[src/rtl/seg_scan_ctrl.sv]
// seg_scan_ctrl: time-multiplexed scan of N_DIGITS common-anode digits through one shared decoder
//   clk, reset (async, active-high); en scan enable; load/digits_in new score codes;
//   lz_blank leading-zero blanking; code_out shared decoder code; an_n active-low digit enables;
//   digit_idx scanned digit; frame_done end-of-frame pulse; upd_ack new-data-active pulse.
module seg_scan_ctrl #(
  parameter int N_DIGITS  = 4,
  parameter int IDX_W     = 2,
  parameter int DWELL     = 50000,
  parameter int BLANK_CYC = 500,
  parameter int CNT_W     = 16
) (
  input  logic                  clk,
  input  logic                  reset,
  input  logic                  en,
  input  logic                  load,
  input  logic [N_DIGITS*4-1:0] digits_in,
  input  logic                  lz_blank,
  output logic [3:0]            code_out,
  output logic [N_DIGITS-1:0]   an_n,
  output logic [IDX_W-1:0]      digit_idx,
  output logic                  frame_done,
  output logic                  upd_ack
);
  typedef enum logic [1:0] {IDLE, SHOW, BLANK} state_t;
  localparam logic [CNT_W-1:0] SHOW_LAST = CNT_W'(DWELL - 1);
  localparam logic [CNT_W-1:0] BLANK_LAST = CNT_W'(BLANK_CYC > 0 ? BLANK_CYC - 1 : 0);
  localparam logic [IDX_W-1:0] IDX_LAST = IDX_W'(N_DIGITS - 1);
  localparam logic [N_DIGITS*4-1:0] ZEROS = {N_DIGITS{4'b0001}};
  state_t                state_q, state_d;
  logic [IDX_W-1:0]      idx_q, idx_d;
  logic [CNT_W-1:0]      cnt_q, cnt_d;
  logic [N_DIGITS*4-1:0] act_q, act_d, pend_q, pend_d;
  logic                  pflag_q, pflag_d;
  logic [3:0]            code_q, code_d;
  logic [N_DIGITS-1:0]   an_q, an_d, lz_mask;
  logic                  fd_q, fd_d, ack_q, ack_d;
  logic                  adv, boundary, above;
  always_ff @(posedge clk or posedge reset) begin
    if (reset) begin
      state_q <= IDLE;
      idx_q   <= '0;
      cnt_q   <= '0;
      act_q   <= ZEROS;
      pend_q  <= ZEROS;
      pflag_q <= 1'b0;
      code_q  <= 4'b0001;
      an_q    <= '1;
      fd_q    <= 1'b0;
      ack_q   <= 1'b0;
    end else begin
      state_q <= state_d;
      idx_q   <= idx_d;
      cnt_q   <= cnt_d;
      act_q   <= act_d;
      pend_q  <= pend_d;
      pflag_q <= pflag_d;
      code_q  <= code_d;
      an_q    <= an_d;
      fd_q    <= fd_d;
      ack_q   <= ack_d;
    end
  end
  // With no blanking gap the end of a dwell is itself the advance step.
  always_comb begin
    adv = (state_q == SHOW && cnt_q == SHOW_LAST && BLANK_CYC == 0) ||
          (state_q == BLANK && cnt_q == BLANK_LAST);
    boundary = en && adv && idx_q == IDX_LAST;
    state_d = state_q;
    idx_d = idx_q;
    cnt_d = '0;
    if (!en) begin
      state_d = IDLE;
      idx_d = '0;
    end else if (state_q == IDLE) begin
      state_d = SHOW;
      idx_d = '0;
    end else if (adv) begin
      state_d = SHOW;
      idx_d = boundary ? '0 : idx_q + 1'b1;
    end else if (state_q == SHOW && cnt_q == SHOW_LAST) begin
      state_d = BLANK;
    end else begin
      cnt_d = cnt_q + 1'b1;
    end
  end
  // The boundary consumes the pending set from before this edge; a coincident load re-arms it.
  always_comb begin
    act_d = act_q;
    pend_d = pend_q;
    pflag_d = pflag_q;
    fd_d = boundary;
    ack_d = 1'b0;
    if (boundary && pflag_q) begin
      act_d = pend_q;
      pflag_d = 1'b0;
      ack_d = 1'b1;
    end
    if (load && state_q == IDLE) begin
      act_d = digits_in;
      ack_d = 1'b1;
    end else if (load) begin
      pend_d = digits_in;
      pflag_d = 1'b1;
    end
  end
  // above tracks whether this digit and every higher digit hold the numeral-0 code.
  always_comb begin
    above = 1'b1;
    lz_mask = '0;
    for (int k = N_DIGITS - 1; k >= 0; k--) begin
      above = above && act_d[k*4 +: 4] == 4'b0001;
      lz_mask[k] = lz_blank && k != 0 && above;
    end
    an_d = '1;
    if (state_d == SHOW && !lz_mask[idx_d]) an_d[idx_d] = 1'b0;
    code_d = state_d == SHOW ? act_d[idx_d*4 +: 4] : code_q;
  end
  assign code_out = code_q;
  assign an_n = an_q;
  assign digit_idx = idx_q;
  assign frame_done = fd_q;
  assign upd_ack = ack_q;
endmodule

[config.mk]
export PLATFORM = ihp-sg13g2
export DESIGN_NAME = seg_scan_ctrl
export DESIGN_NICKNAME = d
export VERILOG_FILES = /design/src/rtl/seg_scan_ctrl.sv
export SDC_FILE = /design/constraint.sdc
export NUM_CORES = 1
export LEC_CHECK = 0
export ABC_AREA = 1
export BUFFER_PORTS_ARGS = -buffer_cell sg13g2_buf_4
export CAP_MARGIN = 20
export CORE_MARGIN = 20
export CORE_UTILIZATION = 60
export DETAILED_ROUTE_END_ITERATION = 10
export MAX_ROUTING_LAYER = Metal4
export PLACE_DENSITY_LB_ADDON = 0.25
export SLEW_MARGIN = 15
export SYNTH_ARGS = -nofsm -noshare
export SYNTH_HDL_FRONTEND = slang
export SYNTH_SLANG_ARGS = --single-unit
[constraint.sdc]
create_clock -name clk -period 2.86 [get_ports clk]
set_input_delay 0.429 -clock clk [delete_from_list [all_inputs] [get_ports clk]]
set_output_delay 0.429 -clock clk [all_outputs]
set_load 0.01 [all_outputs]
[ihp-sg13g2_excerpts/config.mk]
# From ihp-sg13g2/config.mk (excerpt)
# The design's config.mk overrides what is set with ?=.
export DONT_USE_CELLS += \
sg13g2_lgcp_1 \
sg13g2_sighold \
sg13g2_slgcp_1 \
sg13g2_dfrbp_2
export IO_PLACER_V ?= Metal2
export IO_PLACER_H ?= Metal3
export MIN_ROUTING_LAYER    ?= Metal2
export MAX_ROUTING_LAYER    ?= Metal5
[ihp-sg13g2_excerpts/tech.lef]
# From ihp-sg13g2/lef/sg13g2_tech.lef (excerpt)
LAYER Metal1
  TYPE ROUTING ;
  DIRECTION HORIZONTAL ;
  PITCH 0.42 ;
  WIDTH 0.16 ;
END Metal1
LAYER Metal2
  TYPE ROUTING ;
  DIRECTION VERTICAL ;
  PITCH 0.48 ;
  WIDTH 0.20 ;
END Metal2
LAYER Metal3
  TYPE ROUTING ;
  DIRECTION HORIZONTAL ;
  PITCH 0.42 ;
  WIDTH 0.20 ;
END Metal3
LAYER Metal4
  TYPE ROUTING ;
  DIRECTION VERTICAL ;
  PITCH 0.48 ;
  WIDTH 0.20 ;
END Metal4
LAYER Metal5
  TYPE ROUTING ;
  DIRECTION HORIZONTAL ;
  PITCH 0.42 ;
  WIDTH 0.20 ;
END Metal5
# From ihp-sg13g2/lef/sg13g2_stdcell.lef (excerpt)
SITE CoreSite
  CLASS CORE ;
  SIZE 0.48 BY 3.78 ;
END CoreSite
[ihp-sg13g2_excerpts/setRC.tcl]
# From ihp-sg13g2/setRC.tcl (excerpt)
# Resistance in kohm and capacitance in pF, per um of wire. Final timing uses extracted values instead.
set_layer_rc -layer Metal2 -resistance 2.53519E-03 -capacitance 1.69121E-04
set_layer_rc -layer Metal3 -resistance 1.54329E-03 -capacitance 1.82832E-04
set_layer_rc -layer Metal4 -resistance 6.31424E-04 -capacitance 1.66454E-04
set_layer_rc -layer Metal5 -resistance 6.84051E-04 -capacitance 8.57431E-05
set_wire_rc -signal -resistance 2.07259E-03 -capacitance 1.73072E-04
set_wire_rc -clock -resistance 2.48603E-03 -capacitance 1.44812E-04
[ihp-sg13g2_excerpts/cells.lib]
/* Excerpt of the cell library that the flow read, with its values unchanged. It holds, for a
   selection of cell families, the type with the most instances after synthesis of run 1. It also
   covers part of the worst setup path after synthesis of run 1. Delay tables are given for some
   arcs of that path, cut to the rows and columns near its slews and loads. Further tables are
   examples, with their first few index points only. Everything else is left out. */
/* ihp-sg13g2/lib/sg13g2_stdcell_typ_1p20V_25C.lib */
library (sg13g2_stdcell_typ_1p20V_25C) {
  delay_model : table_lookup;
  capacitive_load_unit (1,pf);
  leakage_power_unit : "1pW";
  time_unit : "1ns";
  voltage_unit : "1V";
  nom_temperature : 25;
  nom_voltage : 1.2;
  operating_conditions (sg13g2_stdcell_typ_1p20V_25C) {
    process : 1;
    temperature : 25;
    voltage : 1.2;
  }
  lu_table_template (TIMING_DELAY_7x7ds1) {
    variable_1 : input_net_transition;
    variable_2 : total_output_net_capacitance;
  }
  power_lut_template (passive_POWER_7x1ds1) {
    variable_1 : input_transition_time;
  }
  cell (sg13g2_buf_2) {
    area : 9.072;
    pin (X) {
      direction : "output";
      function : "A";
      timing () {
        related_pin : "A";
        timing_sense : positive_unate;
        timing_type : combinational;
        cell_fall (TIMING_DELAY_7x7ds1) {
          index_1 ("0.0186, 0.0966, 0.174");
          index_2 ("0.001, 0.0468");
          values ( \
            "0.0610477, 0.122568", \
            "0.0973287, 0.160149", \
            "0.121182, 0.185907" \
          );
        }
      }
    }
    pin (A) {
      direction : "input";
      capacitance : 0.00261926;
    }
  }
  cell (sg13g2_dfrbpq_1) {
    area : 48.9888;
    cell_leakage_power : 510.516;
    pin (Q) {
      direction : "output";
      function : "IQ";
    }
    pin (CLK) {
      direction : "input";
      capacitance : 0.00276968;
      internal_power () {
        rise_power (passive_POWER_7x1ds1) {
          index_1 ("0.0186, 0.0966");
          values ( \
            "0.0110468, 0.0106605" \
          );
        }
      }
    }
    pin (D) {
      direction : "input";
      capacitance : 0.00141962;
    }
    pin (RESET_B) {
      direction : "input";
      capacitance : 0.00508666;
    }
    ff (IQ,IQN) {
      clear : "RESET_B'";
      clocked_on : "CLK";
      next_state : "D";
    }
  }
  cell (sg13g2_inv_1) {
    area : 5.4432;
    cell_leakage_power : 63.0032;
    pin (Y) {
      direction : "output";
      function : "!(A)";
      timing () {
        related_pin : "A";
        timing_sense : negative_unate;
        timing_type : combinational;
        cell_fall (TIMING_DELAY_7x7ds1) {
          index_1 ("0.0186, 0.0966, 0.174");
          index_2 ("0.001, 0.0234");
          values ( \
            "0.0198838, 0.0721482", \
            "0.0396842, 0.11785", \
            "0.0504068, 0.151895" \
          );
        }
      }
    }
    pin (A) {
      direction : "input";
      capacitance : 0.00286745;
    }
  }
  cell (sg13g2_nand2_1) {
    area : 7.2576;
    cell_leakage_power : 81.2456;
    pin (Y) {
      direction : "output";
      function : "!(A*B)";
      timing () {
        related_pin : "A";
        timing_sense : negative_unate;
        timing_type : combinational;
        cell_rise (TIMING_DELAY_7x7ds1) {
          index_1 ("0.0186, 0.0966");
          index_2 ("0.001, 0.0234, 0.039");
          values ( \
            "0.022718, 0.0868603, 0.130096", \
            "0.0437056, 0.129513, 0.174291" \
          );
        }
      }
    }
    pin (A) {
      direction : "input";
      capacitance : 0.00288593;
    }
    pin (B) {
      direction : "input";
      capacitance : 0.00297812;
    }
  }
  cell (sg13g2_nand3_1) {
    area : 9.072;
    pin (Y) {
      direction : "output";
      function : "!(A*B*C)";
      timing () {
        related_pin : "C";
        timing_sense : negative_unate;
        timing_type : combinational;
        cell_fall (TIMING_DELAY_7x7ds1) {
          index_1 ("0.0186, 0.0966, 0.174");
          index_2 ("0.001, 0.0234");
          values ( \
            "0.0571511, 0.192513", \
            "0.0828929, 0.223763", \
            "0.099889, 0.250183" \
          );
        }
      }
    }
    pin (A) {
      direction : "input";
      capacitance : 0.00287977;
    }
    pin (B) {
      direction : "input";
      capacitance : 0.00300949;
    }
    pin (C) {
      direction : "input";
      capacitance : 0.00297917;
    }
  }
  cell (sg13g2_nor3_1) {
    area : 9.072;
    pin (Y) {
      direction : "output";
      function : "!(A+B+C)";
      timing () {
        related_pin : "C";
        timing_sense : negative_unate;
        timing_type : combinational;
        cell_rise (TIMING_DELAY_7x7ds1) {
          index_1 ("0.0186, 0.0966");
          index_2 ("0.001, 0.0234");
          values ( \
            "0.05497, 0.255903", \
            "0.079928, 0.28532" \
          );
        }
      }
    }
    pin (A) {
      direction : "input";
      capacitance : 0.00301098;
    }
    pin (B) {
      direction : "input";
      capacitance : 0.00302226;
    }
    pin (C) {
      direction : "input";
      capacitance : 0.00289876;
    }
  }
}
# ---- After elaboration in Yosys (flattened, before gate mapping)
# Index checks and enable logic that the tools add are counted.
dict set report word_totals {
  regBits 63
  elab_cells 66
  out_inout_bits 12
  input_bits 21
}
dict set report classes {
  shift 1
  n_eq_ne 9
  magnitude_cmp 2
  muxes 24
  n_bitwise 2
  reduce_logical 16
  addsub 2
}
# op count
set op_table {}
lappend op_table {{16-bit 2-to-1 mux} 6}
lappend op_table {{16-bit by 1-bit adder with 16-bit output (second input constant)} 1}
lappend op_table {{16-bit == test (second input constant)} 1}
lappend op_table {{16-bit by 9-bit == test with 1-bit output (second input constant)} 1}
lappend op_table {{2-bit 2-to-1 mux} 8}
lappend op_table {{16-bit by 5-bit indexed part select with 4-bit output} 1}
lappend op_table {{1-bit logical AND} 13}
lappend op_table {{4-bit by 1-bit == test with 1-bit output (second input constant)} 3}
lappend op_table {{1-bit 2-to-1 mux} 7}
lappend op_table {{2-bit by 1-bit == test with 1-bit output (second input constant)} 2}
lappend op_table {{2-bit == test (second input constant)} 2}
lappend op_table {{4-bit 2-to-1 mux} 1}
lappend op_table {{4-bit inverter} 1}
lappend op_table {{2-bit by 3-bit less-than comparator with 1-bit output (second input constant)} 1}
lappend op_table {{2-bit by 1-bit adder with 2-bit output (second input constant)} 1}
lappend op_table {{1-bit binary-select mux with 2-bit select} 1}
lappend op_table {{1-bit demux with 2-bit select} 1}
lappend op_table {{2-bit by 1-bit >= comparator with 1-bit output (second input constant)} 1}
lappend op_table {{2-bit logical NOT} 1}
lappend op_table {{2-bit AND reduction} 1}
lappend op_table {{1-bit logical NOT} 1}
lappend op_table {{1-bit inverter} 1}

# ---- Depth between registers and ports, before layout
# Gate-level depths: netlist of run 1.
dict set report logic_depth {
  depth_word 16
  mapped_depth 15
}

# ---- Worst setup path after synthesis of run 1
# No wires, ideal clock.
dict set report synth_timing {
  path_kind {input -> register}
  startpoint {input port en}
  endpoint {register an_q[0], in the netlist an_n[0]}
  stages 13
  path_buffers 2
  arrival_ns 1.425
  path_slack_ns 1.312
  required_time_ns 2.737
  path_cell_list {inv_1 > nor3_1 > buf_2 > nand3_1 > buf_2 > nand2_1 > nand3_1 > nand2_1 > nand2_1 > nor3_1 > nand2_2 > nor2_2 > nor3_1}
}
dict set report synth_between {
  elab_chain_cells 14
  word_cells_on_any_way 30
  cone_classes {order compare (2); eq/ne (4); mux (12); bitwise (1); reduce/logical (11)}
}
# element line_no
set synth_lines {}
lappend synth_lines {{start: declaration} 14} ;# input logic en,
lappend synth_lines {{branches (longest 13 deep; another with 2-bit by 3-bit less-than comparator with 1-bit output)} n/a}
lappend synth_lines {{4-bit 2-to-1 mux (*)} 115} ;# if (state_d == SHOW && !lz_mask[idx_d]) an_d[idx_d] = 1'b0;
lappend synth_lines {{end signal: assignment} 58} ;# an_q <= an_d;
lappend synth_lines {{end: declaration} 35} ;# logic [N_DIGITS-1:0] an_q, an_d, lz_mask;
# Every way passes the cells marked *. The select of a mux whose other input is x is not followed.
# A chain may end at the register's enable or synchronous reset.

# ---- Worst setup path after layout of run 1
dict set report layout_timing {
  startpoint {register idx_q[1], in the netlist digit_idx[1]}
  endpoint {register an_q[0], in the netlist an_n[0]}
}
dict set report layout_between {
  elab_chain_cells 14
  word_cells_on_any_way 29
  cone_classes {add/sub (1); order compare (2); eq/ne (4); mux (11); bitwise (1); reduce/logical (10)}
}
# element line_no
set layout_lines {}
lappend layout_lines {{start: declaration} 30} ;# logic [IDX_W-1:0] idx_q, idx_d;
lappend layout_lines {{start signal: assignment} 52} ;# idx_q <= idx_d;
lappend layout_lines {{branches (longest 13 deep; another with 2-bit by 3-bit less-than comparator with 1-bit output)} n/a}
lappend layout_lines {{4-bit 2-to-1 mux (*)} 115}
# Marked as above.

# ---- Use of the excerpt's cells after synthesis of run 1
# lib_cell count total_area_um2
set synth_cell_usage {}
lappend synth_cell_usage {nand2_1 66 479.0}
lappend synth_cell_usage {dfrbpq_1 63 3086.3}
lappend synth_cell_usage {inv_1 51 277.6}
lappend synth_cell_usage {nor3_1 23 208.7}
lappend synth_cell_usage {nand3_1 21 190.5}
lappend synth_cell_usage {buf_2 4 36.3}
lappend synth_cell_usage {{types not in the excerpt (18)} 144 1320.6}
lappend synth_cell_usage {total 372 5599.0}

# ---- Cell delays on the worst setup path before layout of run 1
# No wires, ideal clock.
dict set report synth_launch {
  path_kind {input -> register}
  port_arrival_ns 0.4290
}
# lib_cell arc edges in_slew_ns fanout load_pF cell_delay_ns
set synth_arcs {}
lappend synth_arcs {inv_1 {A -> Y} {rise -> fall} 0.0000 4 0.0119 0.0377}
lappend synth_arcs {nor3_1 {B -> Y} {fall -> rise} 0.0386 2 0.0058 0.1202}
lappend synth_arcs {buf_2 {A -> X} {rise -> rise} 0.1130 10 0.0312 0.1458}
lappend synth_arcs {nand3_1 {C -> Y} {rise -> fall} 0.0757 1 0.0026 0.0858}
lappend synth_arcs {buf_2 {A -> X} {fall -> fall} 0.0669 8 0.0309 0.1243}
lappend synth_arcs {nand2_1 {A -> Y} {fall -> rise} 0.0599 1 0.0029 0.0403}
lappend synth_arcs {nand3_1 {A -> Y} {rise -> fall} 0.0308 1 0.0028 0.0593}
lappend synth_arcs {nand2_1 {A -> Y} {fall -> rise} 0.0572 2 0.0058 0.0493}
lappend synth_arcs {nand2_1 {A -> Y} {rise -> fall} 0.0426 1 0.0028 0.0453}
lappend synth_arcs {nor3_1 {C -> Y} {fall -> rise} 0.0333 1 0.0060 0.1043}
lappend synth_arcs {nand2_2 {B -> Y} {rise -> fall} 0.1159 1 0.0055 0.0721}
lappend synth_arcs {nor2_2 {B -> Y} {fall -> rise} 0.0394 4 0.0119 0.0715}
lappend synth_arcs {nor3_1 {C -> Y} {rise -> fall} 0.0696 1 0.0014 0.0405}
dict set report synth_path_end {
  arrival_ns 1.4252
  required_time_ns 2.7374
  path_slack_ns 1.3121
}

==> parameters.txt, run 1 <==
Parameter                              Value

Cells and area
  Net total in the final layout ... 455
  Util after Layout ... 75.02%
  Area growth, synth to finish ... 16.69%
  Final Cell Area ... 6534 µm²
  Antenna cells ... 0
  Fill cell instance count of the final layout ... 383
  Fraction of layout instances using a drive strength above 1 ... 16.40%

GRT
  Total track usage ... 10.62%
  Grt total ovfl ... 0
  First-pass GRT wire length ... 15.65 mm
  Vias in the first global route ... 2606
  Pin count of the biggest net entering global routing ... 17
  Number of antenna violations at the first check in global routing ... 0

Yosys
  Synth top area share ... 55.12%
  Post-synthesis instance area ... 5599 µm²
  Dominant cells by area after synthesis ... sg13g2_dfrbpq_1 (55%), sg13g2_nand2_1 (8.6%), sg13g2_nor2_1 (6.2%)
  Commonest cells in the synthesized netlist ... sg13g2_nand2_1 (66), sg13g2_dfrbpq_1 (63), sg13g2_inv_1 (51), sg13g2_nor2_1 (48), sg13g2_a21oi_1 (25)
  Share of the yosys chip area belonging to registers ... 55.12%
  Post-Syn Instances ... 372
  Synth area leader ... sg13g2_dfrbpq_1
  Post-Synthesis Net Count ... 393
  Count of yosys warnings during synthesis ... 1
  Cell with the most instances after synthesis ... sg13g2_nand2_1
  Primary FF master, synth ... sg13g2_dfrbpq_1
  Unique cell type count in the Yosys netlist ... 24
  Number of register bits inferred by synthesis ... 63
  Synthesized area per cell ... 15.05 µm²

Setup path
  Critical path data required time ... 3070 ps
  CP cell instances ... inv_1 -> nor3_1 -> nand3_1 -> nand2_1 -> nand3_1 -> nand2_1 -> nand2_1 -> nor3_1 -> nor2_1 -> nor2_2 -> nor3_1
  Critical Path Source Type ... flop
  Maximum net fanout on the critical path ... 8
  Cell with the biggest individual delay on the critical path ... sg13g2_nand3_1
  Biggest cell delay along the critical path ... 450 ps
  Largest delay share family, worst path ... simple AND/OR/NAND/NOR gates
  Worst path buffer plus inverter count ... 1
  CP arrival ... 2220 ps
  Element type at the critical path end ... flop
  Worst Setup Path Type ... flop to flop

Place
  Placer Congestion ... 0.5949
  Placed Instance Area ... 6136 µm²
  Port-buffer cells ... 32
  Placed wire-length estimate after detailed placement ... 7.727 mm
  Worst setup slack after placement ... 648.6 ps

Clock network
  Master cell of the clock root buffer ... sg13g2_buf_4
  Clock network latency to the later pin of the worst-skew pair ... 330 ps
  Post_cts resized ... 0
  Number of CTS-inserted buffers ... 17
  Clock transition at path regs ... 30 ps
  Clock sink total ... 63
  Post-CTS setup-driven buffer insertion count ... 0
  Number of hold buffers added after CTS ... 0
  Maximum clock path buffer count ... 2
  CTS HTree Levels ... 4
  CTS tree ... done

STA
  Unrepaired setup endpoints after global routing ... false
  Clock Skew ... 8.218 ps
  Setup slack of the critical path after layout ... 845.4 ps
  Relative slew slack ... 81.70%
  Setup TNS Final ... 0 ps
  Hold Violations, Final ... 0
  Max-fanout violation count ... 1
  Number of slew-limit violations in the final report ... 0
  Slew at the pin closest to its max-slew limit ... 458.9 ps
  Highest achievable clock rate ... 0.4964 GHz
  Final worst-path cycle share ... 70.44%
  Minimum clock period after layout ... 2015 ps
  Final count of negative-setup-slack endpoints ... 0

Pwr
  Maximum vdd drop ... 0.003832 V
  Static leakage ... 179.9 nW
  Power per Cell Area ... 314.1 nW/µm²

Floorplan
  Standard-cell rows ... 24
  Core region area ... 8709 µm²
  Initial Utilization ... 64.29%
  Floorplan die width ... 136.6 µm
  Number of tap instances ... 0
  Die Footprint ... 18660 µm²
  Die height ... 136.6 µm
  I/O pin cnt ... 33

Status
  Violations in the final reports ... fanout limit
  Result of the run ... finished with violations

Routing
  Starting DRC count in detailed routing ... 116
  Wire length after detailed routing ... 9.591 mm
  Mean routed wirelength per cell ... 22.15 µm
  Final ANT Viol Nets ... 0
  Vias after detailed routing ... 2588
  Number of iterations in the first detailed-routing pass ... 4
  Detailed-routing wirelength on Metal2 ... 4.832 mm
  Routed wl Metal4 ... 409 µm
  Post-DR vias/cell ... 5.977
  Number of remaining DRC errors ... 0
  Wire length on Metal3 ... 4.349 mm

Worst hold path
  Min-delay worst type ... primary input to flop

Flow run
  Number of max-cap violations ... 0
-- path summary, 6_finish.rpt --
check	startpoint	end	slack (ps)	cells past startpoint
min in group asynchronous	reset	pend_q[7]	430	2
max in group asynchronous	reset	digit_idx[1]	1760	5
min reg2reg	cnt_q[0]	cnt_q[0]	280	1
min	digits_in[4]	pend_q[4]	240	2
max	digit_idx[1]	an_n[0]	850	11
max reg2reg	digit_idx[1]	an_n[0]	850	11
-- cells in the final DEF (no fill, tap or decap), drive strengths merged --
| cell | Yosys | routed |
|---|---|---|
| dfrbpq | 63 | 63 |
| a22oi | 7 | 7 |
| buf | 10 | 70 |
| o21ai | 8 | 8 |
| nor4 | 1 | 1 |
| a21oi | 26 | 26 |
| nor2 | 53 | 53 |
| nand3 | 21 | 21 |
| nor3 | 24 | 24 |
| nand2b | 8 | 8 |
| nand2 | 72 | 72 |
| and2 | 3 | 3 |
| nor2b | 9 | 9 |
| nand4 | 11 | 11 |
| mux2 | 2 | 2 |
| inv | 54 | 55 |
-- metrics by stage --
step | cells | hold slack (ps) | power [W]
after floorplan | 372 | 257.9 | 0.001353
final | 433 | 244.5 | 0.002052
after detailed placement | 415 | 271.6 | 0.001409
after CTS | 433 | 240.1 | 0.002062
after global placement | 415 | 268.0 | 0.001404
after global routing | 433 | 212.6 | 0.002114
-- worst reg2reg max path: stages, from the launching register on --
cell and delay [ps]:
sg13g2_dfrbpq_1 210, sg13g2_inv_1 110, sg13g2_nor3_1 400, sg13g2_nand3_1 450, sg13g2_nand2_1 110, sg13g2_nand3_1 100, sg13g2_nand2_1 90, sg13g2_nand2_1 70
sg13g2_nor3_1 120, sg13g2_nor2_1 80, sg13g2_nor2_2 100, sg13g2_nor3_1 50
-- flip-flops by register name, summed over array words and instances (netlist names) --
name        count
act_q          16
cnt_q          16
pend_q         16
an_n            4
code_out        4
digit_idx       2
state_q         2
frame_done      1
pflag_q         1
upd_ack         1
-- cell families (layout without fill, tap and decap cells) --
family	count (synthesis)	in the layout	synth area share [%]
AOI/OAI and AO/OA	41	41	6.963
buffers and inverters	64	125	6.838
DFF	63	63	55.12
muxes	2	2	0.6481
and+or+nand+nor	202	202	30.43
-- layer usage --
metal | vias to the layer above | track usage [%] | share of wire [%]
Metal2 | 1150 | 18.41 | 50
Metal1 | 1371 | - | -
Metal3 | 67 | 12.66 | 45
Metal4 | 0 | 0.1282 | 4.3
Metal5 | - | - | 0
-- power breakdown --
group | internal [W] | switching, W
clock | 0.000421 | 0.000231
sequential | 0.00125 | 0.0000164
combinational | 0.0000570 | 0.0000742
total | 0.00173 | 0.000321
-- layout make-up --
type	instances	area, µm²	share of cell area (%)
Clock buffer	17	391.9	5.998
Clock inverter	1	5.443	0.08331
Inverter	54	303.0	4.638
Multi-Input combinational cell	245	2130	32.60
Sequential cell	63	3086	47.24
Timing Repair Buffer	53	616.9	9.442
Power figures use the tool's default switching activity.
==> run 2: changes to the inputs <==
- CORE_UTILIZATION: 60 -> 58
- clock period: 2.86 -> 1.9 ns (I/O delays scaled with it)
==> run 2 against run 1 <==
  * Via count down 1.5%
  * Register-to-register slack got worse by 700 ps
  * The run still ends with fanout limit unresolved
  * Largest cell class unchanged
  * Non-clock buffer count is 7 higher
==> parameters.txt, run 2 (synthesis gave the netlist of run 1 again) <==
Parameter                              Value

Floorplan
  Core region area ... 9253 µm² (+6.2%)
  Standard-cell rows ... 25 (+4.2%)
  Die Footprint ... 19110 µm² (+2.4%)
  I/O pin cnt ... 33 (unchanged)
  Number of tap instances ... 0 (unchanged)
  Floorplan die width ... 138.3 µm (+1.2%)
  Die height ... 138.3 µm (+1.2%)
  Initial Utilization ... 60.51% (-3.8 points)

Setup path
  CP cell instances ... nor2_1 -> nand3_1 -> nor2b_2 -> buf_1 -> nand2_1 -> o21ai_1 -> inv_1 -> nor2_1 -> nand2_1 -> nand3_1 -> nor2b_1
  Cell with the biggest individual delay on the critical path ... sg13g2_nor2_1
  Critical path data required time ... 2110 ps (-960 ps)
  Maximum net fanout on the critical path ... 8 (unchanged)
  Biggest cell delay along the critical path ... 200 ps (-250 ps)
  Worst Setup Path Type ... flop to flop
  Critical Path Source Type ... flop
  Element type at the critical path end ... flop
  CP arrival ... 1960 ps (-260 ps)
  Cell depth of the worst flop-to-flop path ... 11 (unchanged)

Routing
  Number of iterations in the first detailed-routing pass ... 4 (unchanged)
  Vias after detailed routing ... 2550 (-1.5%)
  Starting DRC count in detailed routing ... 93 (-20%)
  Mean routed wirelength per cell ... 22.37 µm (+1.0%)
  Wire length after detailed routing ... 9.844 mm (+2.6%)
  Final ANT Viol Nets ... 0 (unchanged)
  Number of remaining DRC errors ... 0 (unchanged)
  Post-DR vias/cell ... 5.795 (-3.0%)

Cells and area
  Net total in the final layout ... 462 (+1.5%)
  Fill cell instance count of the final layout ... 436 (+14%)
  Area of combinational cells with multiple inputs ... 2130 µm² (unchanged)
  Util after Layout ... 71.20% (-3.8 points)
  Fraction of layout instances using a drive strength above 1 ... 16.59% (+0.19 points)
  Area taken by flip-flops and latches ... 3086 µm² (unchanged)
  Antenna cells ... 0 (unchanged)
  Area growth, synth to finish ... 17.66%
  Most common cell after layout, fill and taps aside ... sg13g2_nand2_1
  Most used cells in the layout excluding fill and tap cells ... sg13g2_nand2_1 (66), sg13g2_dfrbpq_1 (63), sg13g2_inv_1 (52), sg13g2_nor2_1 (48), sg13g2_buf_4 (33)
  Biggest regs ... act_q x16, cnt_q x16, pend_q x16

GRT
  Total track usage ... 10.25% (-0.37 points)
  Vias in the first global route ... 2683 (+3.0%)
  Grt total ovfl ... 0 (unchanged)
  Number of antenna violations at the first check in global routing ... 0 (unchanged)
  First-pass GRT wire length ... 16.05 mm (+2.5%)
  Pin count of the biggest net entering global routing ... 17 (unchanged)

STA
  Highest achievable clock rate ... 0.5713 GHz (+15%)
  Number of slew-limit violations in the final report ... 0 (unchanged)
  Max-fanout violation count ... 1 (unchanged)
  Final worst-path cycle share ... 92.13% (+22 points)
  Minimum clock period after layout ... 1750 ps (-264.2 ps)
  Unrepaired setup endpoints after global routing ... false
  Final count of negative-setup-slack endpoints ... 0 (unchanged)
  Clock Skew ... 5.717 ps (-2.500 ps)
  Hold Violations, Final ... 0 (unchanged)
  Setup TNS Final ... 0 ps (unchanged)
  Slew at the pin closest to its max-slew limit ... 350.4 ps (-108.5 ps)
  Relative slew slack ... 86.03% (+4.3 points)

Worst hold path
  Min-delay worst type ... primary input to flop
  Cell count of the worst hold path ... 2 (unchanged)

Clock network
  CTS HTree Levels ... 4 (unchanged)
  Number of hold buffers added after CTS ... 0 (unchanged)
  Maximum clock path buffer count ... 2 (unchanged)
  Clock network latency to the later pin of the worst-skew pair ... 330 ps (about the same)
  Number of CTS-inserted buffers ... 17 (unchanged)
  Master cell of the clock root buffer ... sg13g2_buf_4
  Post-CTS setup-driven buffer insertion count ... 0 (unchanged)
  Clock sink total ... 63 (unchanged)
  CTS tree ... done
  Post_cts resized ... 0 (unchanged)
  Clock transition at path regs ... 30 ps (about the same)

Status
  Result of the run ... finished with violations
  Violations in the final reports ... fanout limit

Flow run
  Number of max-cap violations ... 0 (unchanged)

Pwr
  Static leakage ... 204.9 nW (+14%)
  Power per Cell Area ... 469.9 nW/µm² (+50%)
  Maximum vdd drop ... 0.003981 V (+3.9%)

Place
  Port-buffer cells ... 32 (unchanged)
  Placed wire-length estimate after detailed placement ... 7.890 mm (+2.1%)
  Placer Congestion ... 0.5927 (-0.37%)
run 2: changes by cell type in the layout (fill, tap and decap cells not counted), sizes merged:
cell  delta
buf      +7
run 2: final timing paths:
check | startpoint | end | slack (ps)
worst max-delay path | cnt_q[11] | code_out[2] | 150
worst min-delay path | digits_in[12] | pend_q[12] | 100
worst max register to register | cnt_q[11] | code_out[2] | 150
worst min register to register | code_out[0] | code_out[0] | 300
max in group asynchronous | reset | code_out[3] | 1120
min in group asynchronous | reset | cnt_q[12] | 230
run 2: per-stage QoR:
step / cells / power [W] / cell area [µm²] / setup slack [ps] / hold slack, ps
after floorplan: 372 / 0.002036 / 5599 / 302.9 / 257.9
after global placement: 422 / 0.002117 / 6191 / 260.9 / 274.7
after detailed placement: 422 / 0.002126 / 6191 / 157.5 / 288.8
after CTS: 440 / 0.003115 / 6588 / 183.3 / 95.48
after global routing: 440 / 0.003190 / 6588 / 20.86 / 85.24
final: 440 / 0.003096 / 6588 / 149.5 / 103.5
run 2: where the power goes:
| part | switching [W] | internal (W) |
|---|---|---|
| clock network | 0.000351 | 0.000634 |
| logic | 0.000113 | 0.0000875 |
| registers | 0.0000247 | 0.00189 |
| total | 0.000489 | 0.00261 |
run 2: area by class of cell:
class | count | area share [%]
flip-flops and latches | 63 | 46.85
clock buffers | 17 | 5.949
clock inverters | 1 | 0.08262
repair buffers | 60 | 10.19
inverters | 54 | 4.599
multi-input cells | 245 | 32.33
run 2: critical path: cells and delay by family, from the launching register on:
kind	cells	cell delay (ps)
buffers and inverters	2	290
AND/OR/NAND/NOR	8	980
flip-flops	1	190
AO/OA/AOI/OAI	1	170
run 2: metal layers:
layer	vias to the layer above	track usage [%]	wire length (µm)	share of wire [%]
Metal3	54	11.80	4407	45
Metal5	-	-	0	0
Metal4	0	0	315	3.2
Metal2	1118	18.44	5121	52
Metal1	1378	-	-	-
==> run 3: changes to the inputs <==
- BUFFER_PORTS_ARGS: -buffer_cell sg13g2_buf_4 -> default
- CORE_UTILIZATION: 58 -> 60
- CTS_CLUSTER_DIAMETER: default -> 200
- DONT_BUFFER_PORTS: default -> 1
- SKIP_CTS_REPAIR_TIMING: default -> 1
==> run 3 against run 2 <==
  * The flow still finishes with violations (fanout limit)
  * Die area down 2.4%
  * Sequential power is essentially flat
  * First-iteration DRC count rose by 30%
  * Fmax grew 0.57%
  * Final area decreased by 7.0%
  * Worst hold slack worse by 75 ps
  * Flip-flop and latch count unchanged
  * Global-route usage grew 0.43 points
  * Critical path depth is the same
  * Total power decreased by 1.1%
  * Register-to-register slack barely moved
  * Clock power increased by 0.5%
==> parameters.txt, run 3 (synthesis gave the netlist of run 1 again) <==
Parameter                              Value

Status
  Result of the run ... finished with violations
  Violations in the final reports ... fanout limit

GRT
  First-pass GRT wire length ... 15.72 mm (-2.0%)
  Pin count of the biggest net entering global routing ... 17 (unchanged)
  Number of antenna violations at the first check in global routing ... 0 (unchanged)
  Total track usage ... 10.68% (+0.43 points)
  Grt total ovfl ... 0 (unchanged)
  Vias in the first global route ... 2649 (-1.3%)

Worst hold path
  Cell count of the worst hold path ... 1 (-1)
  Launch instance of the worst min-delay path ... digits_in[4]
  Min-delay worst type ... primary input to flop
  Capture endpoint of the worst hold path ... pend_q[4]

Setup path
  Reg-to-Reg End ... an_n[0]
  Critical path data required time ... 2090 ps (-20 ps)
  Cell depth of the worst flop-to-flop path ... 11 (unchanged)
  Reg-to-reg critical path startpoint ... digit_idx[1]
  Element type at the critical path end ... flop
  Critical path origin ... digit_idx[1]
  Maximum net fanout on the critical path ... 6 (-2)
  Critical Path Source Type ... flop
  Worst setup slack for register-to-register paths ... 160 ps (about the same)
  Worst Setup Path Type ... flop to flop
  CP arrival ... 1930 ps (-30 ps)

Routing
  Starting DRC count in detailed routing ... 121 (+30%)
  Number of iterations in the first detailed-routing pass ... 4 (unchanged)
  Wire length after detailed routing ... 9.551 mm (-3.0%)
  Post-DR vias/cell ... 6.066 (+4.7%)
  Number of remaining DRC errors ... 0 (unchanged)
  Final ANT Viol Nets ... 0 (unchanged)
  Mean routed wirelength per cell ... 23.47 µm (+4.9%)
  Vias after detailed routing ... 2469 (-3.2%)

Cells and area
  Area growth, synth to finish ... 9.397%
  Fraction of layout instances using a drive strength above 1 ... 10.32% (-6.3 points)
  Most used cells in the layout excluding fill and tap cells ... sg13g2_nand2_1 (65), sg13g2_dfrbpq_1 (63), sg13g2_inv_1 (52), sg13g2_nor2_1 (48)
  Final Cell Area ... 6125 µm² (-7.0%)
  Biggest regs ... act_q x16, cnt_q x16, pend_q x16
  Antenna cells ... 0 (unchanged)
  Most common cell after layout, fill and taps aside ... sg13g2_nand2_1
  Net total in the final layout ... 429 (-7.1%)

Clock network
  CTS tree ... done
  Clock network latency to the later pin of the worst-skew pair ... 330 ps (about the same)
  Clock sink total ... 63 (unchanged)
  CTS HTree Levels ... 4 (unchanged)
  Number of CTS-inserted buffers ... 17 (unchanged)
  Clock transition at path regs ... 30 ps (about the same)
  Maximum clock path buffer count ... 2 (unchanged)
  Master cell of the clock root buffer ... sg13g2_buf_4

Floorplan
  Number of tap instances ... 0 (unchanged)
  Standard-cell rows ... 24 (-4.0%)
  Initial Utilization ... 64.29% (+3.8 points)
  Die Footprint ... 18660 µm² (-2.4%)
  Core region area ... 8709 µm² (-5.9%)
  Die height ... 136.6 µm (-1.2%)
  I/O pin cnt ... 33 (unchanged)
  Floorplan die width ... 136.6 µm (-1.2%)

Flow run
  Number of max-cap violations ... 0 (unchanged)

STA
  Final worst-path cycle share ... 91.60% (-0.53 points)
  Clock Skew ... 7.350 ps (+1.633 ps)
  Minimum clock period after layout ... 1740 ps (-9.996 ps)
  Number of slew-limit violations in the final report ... 0 (unchanged)
  Max-fanout violation count ... 1 (unchanged)
  Relative slew slack ... 87.39% (+1.4 points)
  Unrepaired setup endpoints after global routing ... false
  Setup TNS Final ... 0 ps (unchanged)
  Final count of negative-setup-slack endpoints ... 0 (unchanged)
  Slew at the pin closest to its max-slew limit ... 316.2 ps (-34.16 ps)
  Hold Violations, Final ... 0 (unchanged)
  Highest achievable clock rate ... 0.5746 GHz (+0.57%)

Pwr
  Maximum vdd drop ... 0.006453 V (+62%)
  Overall Power ... 0.003060 W (-1.1%)
  Power per Cell Area ... 499.6 nW/µm² (+6.3%)
  Static leakage ... 193.9 nW (-5.4%)

Place
  Port-buffer cells ... 0 (-100%)
  Placer Congestion ... 0.5880 (-0.79%)
  Placed wire-length estimate after detailed placement ... 7.566 mm (-4.1%)
  Placed Instance Area ... 5708 µm² (-7.8%)
run 3: cell count changes in the layout (fill, tap and decap cells not counted), sizes merged:
cell / change
buf: -33
run 3: critical path: stages, from the launching register on:
cell             delay, ps
sg13g2_dfrbpq_1        240
sg13g2_inv_1           130
sg13g2_nor3_1          240
sg13g2_nand3_1         210
sg13g2_buf_1           180
sg13g2_inv_4            60
sg13g2_a21oi_1          60
sg13g2_a21oi_1         140
sg13g2_nor3_1           90
sg13g2_nor2_1          100
sg13g2_nor2_2           70
sg13g2_nor3_1           80
run 3: how the worst max path moves through the flow:
stage                to  cells after the start
3_5_place_dp    an_n[1]                     14
3_3_place_gp    an_n[2]                     10
5_1_grt         an_n[0]                     12
2_1_floorplan  act_q[0]                      1
6_report        an_n[0]                     11
4_1_cts         an_n[0]                     14
run 3: layer usage:
| metal | vias up | GRT usage, % | routed length, µm |
|---|---|---|---|
| Metal1 | 1314 | - | - |
| Metal2 | 1110 | 18.00 | 4682 |
| Metal3 | 45 | 13.17 | 4556 |
| Metal4 | 0 | 0.07694 | 312 |
| Metal5 | - | - | 0 |
run 3: through the flow:
stage | hold slack, ps | worst slack, ps | utilization [%] | cells
after CTS | 18.76 | 166.0 | 70.10 | 405
after floorplan | 257.9 | 302.9 | - | 372
after global routing | 1.855 | 40.44 | 70.33 | 407
final | 28.83 | 159.5 | 70.33 | 407
after global placement | 269.9 | 244.4 | 65.54 | 387
after detailed placement | 287.7 | 178.6 | 65.54 | 387
run 3: final cells by class:
cell class | instances | area [µm²]
clock inverter | 1 | 5.443
clock buffer | 17 | 391.9
timing repair buffer | 27 | 205.0
inverter | 54 | 303.0
sequential | 63 | 3086
fill | 413 | 2584
multi-input combinational | 245 | 2134
run 3: where the power goes:
part	internal, W	total, W	switching (W)
Clock	0.000634	0.000990	0.000356
Sequential	0.00189	0.00191	0.0000285
Combinational	0.0000556	0.000157	0.000101
Total	0.00257	0.00306	0.000486
